<file path="config.mk">
export PLATFORM = asap7
export DESIGN_NAME = alu_cmd_driver
export DESIGN_NICKNAME = d
export VERILOG_FILES = /design/src/rtl/alu_cmd_driver.sv
export SDC_FILE = /design/constraint.sdc
export NUM_CORES = 1
export LEC_CHECK = 0
export BUFFER_PORTS_ARGS = -buffer_cell BUFx3_ASAP7_75t_R
export CELL_PAD_IN_SITES_DETAIL_PLACEMENT = 0
export CELL_PAD_IN_SITES_GLOBAL_PLACEMENT = 1
export CORE_MARGIN = 2
export CORE_UTILIZATION = 42
export CORNER = WC
export CTS_CLUSTER_SIZE = 16
export DETAILED_ROUTE_END_ITERATION = 10
export PLACE_DENSITY_LB_ADDON = 0.25
export SETUP_SLACK_MARGIN = 5.0
export SYNTH_ARGS = -nofsm -noshare
export SYNTH_HDL_FRONTEND = slang
export SYNTH_SLANG_ARGS = --single-unit
</file>
<file path="constraint.sdc">
# times in ps, capacitances in fF
create_clock -name clk -period 300 [get_ports clk]
set_input_delay 75 -clock clk [delete_from_list [all_inputs] [get_ports clk]]
set_output_delay 75 -clock clk [all_outputs]
set_load 5 [all_outputs]
</file>
<file path="src/rtl/alu_cmd_driver.sv">
// ---------------------------------------------------------------------------------------------
// alu_cmd_driver
//
// Initiator side of the small ALU datapath. A command (A, B, OP) is accepted over a valid/ready
// port and registered onto the ALU inputs. One cycle later the ALU result and CF/SF/ZF flags are
// captured verbatim into a response FIFO. The FIFO is drained over a second valid/ready port.
//
// Parameters
//   W       operand/result width, must match the attached ALU
//   DEPTH   response FIFO entries, power of two, >= 2
//
// Ports
//   clk, rst_n                  clock, asynchronous active-low reset
//   cmd_valid/cmd_ready         command handshake (cmd_ready low while busy or FIFO full)
//   cmd_a, cmd_b, cmd_op        command payload (op: 0 = logic unit, 1 = ADD)
//   alu_a, alu_b, alu_op        registered ALU inputs; hold the last accepted command
//   alu_result, alu_cf/sf/zf    ALU outputs, sampled at the end of the EXEC cycle
//   rsp_valid/rsp_ready         response handshake (rsp_valid = FIFO not empty)
//   rsp_result, rsp_flags, rsp_op  FIFO head: result, {cf,sf,zf}, echoed op
//
// Optional feature (macro ALU_DRV_STICKY_EN)
//   sticky_clr (in)  clears the sticky carry flag
//   sticky_cf  (out) set by any push carrying CF=1; set wins over a same-edge clear
// ---------------------------------------------------------------------------------------------
module alu_cmd_driver #(
    parameter int unsigned W     = 5,
    parameter int unsigned DEPTH = 4
) (
    input  logic         clk,
    input  logic         rst_n,
    input  logic         cmd_valid,
    output logic         cmd_ready,
    input  logic [W-1:0] cmd_a,
    input  logic [W-1:0] cmd_b,
    input  logic         cmd_op,
    output logic [W-1:0] alu_a,
    output logic [W-1:0] alu_b,
    output logic         alu_op,
    input  logic [W-1:0] alu_result,
    input  logic         alu_cf,
    input  logic         alu_sf,
    input  logic         alu_zf,
    output logic         rsp_valid,
    input  logic         rsp_ready,
    output logic [W-1:0] rsp_result,
    output logic [2:0]   rsp_flags,
`ifdef ALU_DRV_STICKY_EN
    output logic         rsp_op,
    input  logic         sticky_clr,
    output logic         sticky_cf
`else
    output logic         rsp_op
`endif
);

    localparam int unsigned PtrW = $clog2(DEPTH);
    localparam int unsigned CntW = PtrW + 1;
    // Entry layout: {op, cf, sf, zf, result}
    localparam int unsigned EntW = W + 4;

    localparam logic StIdle = 1'b0;
    localparam logic StExec = 1'b1;

    logic            state_q, state_d;
    logic [W-1:0]    alu_a_q, alu_b_q;
    logic            alu_op_q;
    logic [PtrW-1:0] wr_ptr_q, rd_ptr_q;
    logic [CntW-1:0] count_q, count_d;
    logic [EntW-1:0] mem_q [DEPTH];
    logic [EntW-1:0] head;
    logic            accept;
    logic            push;
    logic            pop;

    // ------------------------------------------------------------------
    // Handshakes
    // ------------------------------------------------------------------
    // rst_n gates ready so nothing is offered as accepted while reset is held.
    assign cmd_ready = rst_n && (state_q == StIdle) && (count_q < CntW'(DEPTH));
    assign accept    = cmd_valid && cmd_ready;
    assign rsp_valid = (count_q != '0);
    // No bypass: an entry pushed while empty becomes visible only next cycle.
    assign pop       = rsp_valid && rsp_ready;
    // EXEC always pushes; space was reserved when the command was accepted.
    assign push      = (state_q == StExec);

    // ------------------------------------------------------------------
    // FSM
    // ------------------------------------------------------------------
    always_comb begin
        state_d = state_q;
        case (state_q)
            StIdle:  if (accept) state_d = StExec;
            StExec:  state_d = StIdle;
            default: state_d = StIdle;
        endcase
    end

    always_ff @(posedge clk or negedge rst_n) begin
        if (!rst_n) begin
            state_q <= StIdle;
        end else begin
            state_q <= state_d;
        end
    end

    // ------------------------------------------------------------------
    // ALU input registers: hold the last command until the next accept
    // ------------------------------------------------------------------
    always_ff @(posedge clk or negedge rst_n) begin
        if (!rst_n) begin
            alu_a_q  <= '0;
            alu_b_q  <= '0;
            alu_op_q <= 1'b0;
        end else if (accept) begin
            alu_a_q  <= cmd_a;
            alu_b_q  <= cmd_b;
            alu_op_q <= cmd_op;
        end
    end

    assign alu_a  = alu_a_q;
    assign alu_b  = alu_b_q;
    assign alu_op = alu_op_q;

    // ------------------------------------------------------------------
    // Response FIFO
    // ------------------------------------------------------------------
    always_comb begin
        count_d = count_q;
        case ({push, pop})
            2'b10:   count_d = count_q + 1'b1;
            2'b01:   count_d = count_q - 1'b1;
            default: count_d = count_q;
        endcase
    end

    // Storage is cleared on reset so the head reads zero out of reset.
    always_ff @(posedge clk or negedge rst_n) begin
        if (!rst_n) begin
            for (int i = 0; i < int'(DEPTH); i++) begin
                mem_q[i] <= '0;
            end
            wr_ptr_q <= '0;
            rd_ptr_q <= '0;
            count_q  <= '0;
        end else begin
            if (push) begin
                mem_q[wr_ptr_q] <= {alu_op_q, alu_cf, alu_sf, alu_zf, alu_result};
                wr_ptr_q        <= wr_ptr_q + 1'b1;
            end
            if (pop) begin
                rd_ptr_q <= rd_ptr_q + 1'b1;
            end
            count_q <= count_d;
        end
    end

    assign head       = mem_q[rd_ptr_q];
    assign rsp_op     = head[EntW-1];
    assign rsp_flags  = head[W+2:W];
    assign rsp_result = head[W-1:0];

    // ------------------------------------------------------------------
    // Optional sticky carry
    // ------------------------------------------------------------------
`ifdef ALU_DRV_STICKY_EN
    logic sticky_q;

    always_ff @(posedge clk or negedge rst_n) begin
        if (!rst_n) begin
            sticky_q <= 1'b0;
        end else if (push && alu_cf) begin
            sticky_q <= 1'b1;
        end else if (sticky_clr) begin
            sticky_q <= 1'b0;
        end
    end

    assign sticky_cf = sticky_q;
`endif

endmodule

</file>
Yosys cells after proc, flatten, opt, wreduce, memory -nomap -nowiden
Index checks and enable logic that the tools add are counted.

Memory bits (read-only): 0. Output and inout bits: 22. Word-level logic and storage cells: 40. Input bits: 23. Memory bits (writable): 0. Flip-flop bits (word level): 55. Memories kept: 0. Bits in latches: 0.

Equality and inequality tests: 2. Shifts and indexed selects: 0. Magnitude comparators: 4. Bitwise gates (word level): 3. Divide/modulo/power cells: 0. Reduce and logical (&&, ||, !) cells: 7. Multiply operators: 0. Muxes and demuxes: 9. $add $sub $neg: 4.

Operators with widths (count): $bwmux 36 (1); $mux 9 (3); $bmux 9 s2 (1); $demux 9 s2 (1); $ge 3x3->1 const B (2); $not 2->3 (2); $pmux 3 s2 (1); $logic_and 1x1->1 (5); $add 2x1->2 const B (2); $add 3x1->3 const B (1); $lt 3x1->1 const B (1); $lt 3x3->1 const B (1); $reduce_bool 3->1 (1); $sub 3x1->3 const B (1); $eq 2x1->1 const B (1); $eq 2x2->1 const B (1); $pmux 1 s2 (1); $reduce_bool 2->1 (1); $mux 1 (1); $not 1->1 (1).

Logic depth before layout (Yosys ltp)
Depth after elaboration: 6. Mapped depth: 6. Depth with buffers taken out: 3.

Worst setup path before layout
No wires, ideal clock.

Kind: reg-to-output. Start: register rd_ptr_q[0]. End: output port rsp_op. Cell stages (with the launch flop): 5. Setup slack: -61.0 ps. Path buffers: 2. Arrival: 286.0 ps. Data required time: 225.0 ps. Cells stage by stage: DFFASRHQNx1 -> BUFx4f -> BUFx2 -> OA211x2 -> AO21x1.

Cells in the longest elaborated chain, start to end: 4.

Ends and longest elaborated chain: start, declared (line 67) `logic [PtrW-1:0] wr_ptr_q, rd_ptr_q;`; start signal, assigned (line 153) `rd_ptr_q <= rd_ptr_q + 1'b1;`; $not 2->3 (not written as such) (line 159) `assign head = mem_q[rd_ptr_q];`; $bmux 9 s2 (line 159); $mux 9 (not written as such) (2 in series) (line 159); end, declared (line 52) `output logic rsp_op`.

Every way passes these cells. The select of a mux whose other input is x is not followed.

Final worst setup path
Start: register rd_ptr_q[0]. End: output port rsp_flags[2].

Cells in the longest elaborated chain, start to end: 4.

Ends and longest elaborated chain: $not 2->3 (not written as such) (line 159); $bmux 9 s2 (line 159); $mux 9 (not written as such) (2 in series) (line 159); end, declared (line 46) `output logic [2:0] rsp_flags,`.

Every way passes these cells. The select of a mux whose other input is x is not followed.

==> results.cfg <==
[detailed_routing]
m3RoutedLength_um = 550
m2_length_um = 367
drt-initial-drc-count = 111
top_layer = M5
detail_route.first_pass.iterations = 4
ant_nets = 0
wl_mm = 1.030
wl_m4_um = 88
drc = 0
vias = 3461
wire_per_inst_um = 1.817
viasPerCell = 6.104

[timing]
max_freq_ghz = 2.116
rsz0062_at_grt = yes
timing.hold.ws_ps = 3.852
maxSlewViolCount = 0
finalClockSkew_ps = 10.96
fin_crit_ps = 472.6
fin_tns_setup_ps = -4772
fin_crit_sh_pct = 157.5
hold_viol_final = 0
tightest_slew_ps = 253.1
worst_slack_ps = -172.6
slew-limit-headroom_pct = 20.89
setup_viol = 75

[die]
core_area_um2 = 96.58
fp.dieW_um = 14.01
initial_core_util_pct = 43.61
die_y_um = 14.01
num_rows = 36
io_pins = 45
dieArea_um2 = 196.4

[logic_synthesis]
seq_area_frac_synth_pct = 49.50
avgSynthCellArea_um2 = 0.1399
synth-seq-cells = 55
synth_warnings = 1
synth_cell_type_count = 28
synth_area_um2 = 42.12
postSynthCellCount = 301

[cells_and_area]
antenna_cells = 0
seq_area_um2 = 20.85
nNetsFinal = 518
area_growth_pct = 46.73
drive_gt1_share_pct = 47.27
multi_input_area_um2 = 17.73
postLayoutCellArea_um2 = 61.80
utilization_pct = 63.99
fill_cells = 548

[placement]
portBuffers = 44
place_congestion = 0.5496
placed_area_um2 = 52.75
detailed_place_hpwl_um = 660.9

[pwr]
p_int_mw = 0.6175
swShare_pct = 37.77
power_frac_seq_pct = 31.2
p_sw_mw = 0.3752
power_mw = 0.9934
ir_drop_mv = 8.742
power_frac_clock_pct = 7.1
p_per_area_nw_per_um2 = 16070
p_comb_share_pct = 61.7
p_leak_nw = 686.1

[worst_setup_path]
endpoint_kind = primary output
start_kind = register
path_max_fanout = 7
slowest_delay_ps = 102
path_class = reg -> out
worstPathRequired_ps = 225
crit_path_frequent_cell = BUFx6f
cp.arrival_ps = 398
crit_chain = BUFx6f > BUFx12f > NAND2x1 > OA211x2 > AO21x2 > BUFx6f
crit_family = flip-flops
worst-path-buf-inv = 3
cpMaxStageDelayCell = DFFASRHQNx1

[clocking]
cts_sinks = 55
clk_pin_slew_ps = 81
htreeDepth = 2
clk_path_buf_depth = 2
cts_tree = done
cts_buffers = 5
cts-root-buf = BUFx2
insertion_delay_ps = 89

[global_routing]
grt_max_degree = 53
grt_pass1_wl_mm = 1.590
grt-ovfl-total = 0
grt_use_total_pct = 6.228
grt_pass1_vias = 3125

[status]
violations = setup timing
outcome = finished, violations left

[run]
drv_cap = 0

[hold_path]
min-delay-path-class = in -> reg
-- layout by cell type (no fill, tap or decap), types with 2 or more instances in the layout --
master | netlist | final
AND2x2 | 3 | 3
AND3x1 | 14 | 13
AND4x1 | 10 | 9
AO21x1 | 38 | 29
AO21x2 | 8 | 17
AOI21x1 | 3 | 3
BUFx12f | 1 | 5
BUFx2 | 12 | 64
BUFx3 | 4 | 50
BUFx6f | 5 | 39
DFFASRHQNx1 | 55 | 55
INVx1 | 52 | 47
INVx2 | 0 | 3
INVx3 | 0 | 2
NAND2x1 | 20 | 14
NAND2x2 | 0 | 7
NOR2x1 | 23 | 21
NOR2x2 | 0 | 2
OA211x2 | 9 | 9
OA21x2 | 19 | 19
OAI21x1 | 2 | 2
OR3x1 | 2 | 2
OR4x1 | 9 | 9
TIEHIx1 | 1 | 55
XNOR2x2 | 4 | 4
-- repair_timing --
action,CTS,global route
gates cloned,8,1
hold buffers,5,8
gates resized for setup,88,30
hold endpoints to repair,6,8
pin swaps,20,9
setup buffers,29,15
endpoints found under the setup margin,72,77
-- synth_stat cells --
master       number  area share, %
AO21x2            8            1.9
OR3x1             2           0.42
BUFx3             4           0.83
OR5x1             1           0.28
BUFx2            12            2.1
AO31x2            1           0.55
AND3x1           14            2.9
XOR2x2            1           0.38
OA21x2           19            4.6
NOR2x1           23            4.8
AO221x1           1           0.35
AO21x1           38            7.9
AOI21x1           3           0.83
OR4x1             9            2.2
BUFx4f            1           0.28
OR2x2             1           0.21
AND2x2            3           0.62
AND4x1           10            2.4
XNOR2x2           4            1.5
DFFASRHQNx1      55             49
INVx1            52            5.4
BUFx6f            5            1.7
NAND2x1          20            4.2
OA211x2           9            2.5
OAI21x1           2           0.55
NAND3x1           1           0.38
TIEHIx1           1           0.10
BUFx12f           1           0.62
-- worst register-to-register path: cells and delay by family, from the launching register on --
family                 cells  stage delay [ps]
AND/OR/NAND/NOR            2               78
AO/OA/AOI/OAI              1               32
flip-flops                 1              117
buffers and inverters      3              111
-- final timing paths --
kind                       slack (ps)            to           from  cells past startpoint
setup / recovery                 -173  rsp_flags[2]    rd_ptr_q[0]                      6
hold / removal                      4      mem_q[0]  alu_result[0]                      2
setup reg to reg                  -64      mem_q[1]           push                      6
hold reg to reg                    93     mem_q[35]      mem_q[35]                      1
max in group asynchronous         152     mem_q[35]          rst_n                      3
min in group asynchronous          18    count_q[2]          rst_n                      3
-- sequential cells by signal, indices dropped and copies added (netlist names) --
register  cells
mem_q        36
alu_a         5
alu_b         5
count_q       3
rd_ptr_q      2
wr_ptr_q      2
alu_op        1
push          1
-- power by group through the flow --
stage          Combinational (mW)  Clock, mW  Sequential [mW]
2_1_floorplan               0.379          0            0.313
3_3_place_gp                0.502          0            0.316
3_5_place_dp                0.506          0            0.317
4_1_cts                     0.602     0.0700            0.310
5_1_grt                     0.640     0.0751            0.315
6_report                    0.613     0.0702            0.310
-- layout make-up --
class / count / share of cell area [%]
clock buffer: 5 / 0.5898
clock inverter: 2 / 0.2595
inverter: 52 / 3.892
multi-input combinational: 172 / 28.69
sequential: 55 / 33.73
tap: 72 / 3.397
tie: 55 / 3.892
timing repair buffer: 154 / 25.55
-- kinds of logic (layout without fill, tap and decap cells) --
| group | after synthesis | after routing | share of synthesized area, % |
|---|---|---|---|
| buf+inv | 75 | 213 | 10.94 |
| flops | 55 | 55 | 49.50 |
| other cells | 1 | 55 | 0.1038 |
| xor+xnor | 5 | 5 | 1.904 |
| compound gates | 81 | 81 | 19.21 |
| simple gates | 84 | 86 | 18.35 |
-- metal layers --
metal	GRT usage (%)	vias to the layer above
M7	0	-
M4	1.871	28
M5	1.462	0
M6	0	0
M1	-	1311
M3	13.36	185
M2	13.43	1937
-- per-stage QoR --
step                cells  setup WS [ps]
floorplan             355         -42.23
CTS                   546         -173.2
finish                567         -172.6
global placement      498         -66.34
detailed placement    498         -69.25
global route          567         -186.1
Note: power is estimated with default switching activity, not from simulation.
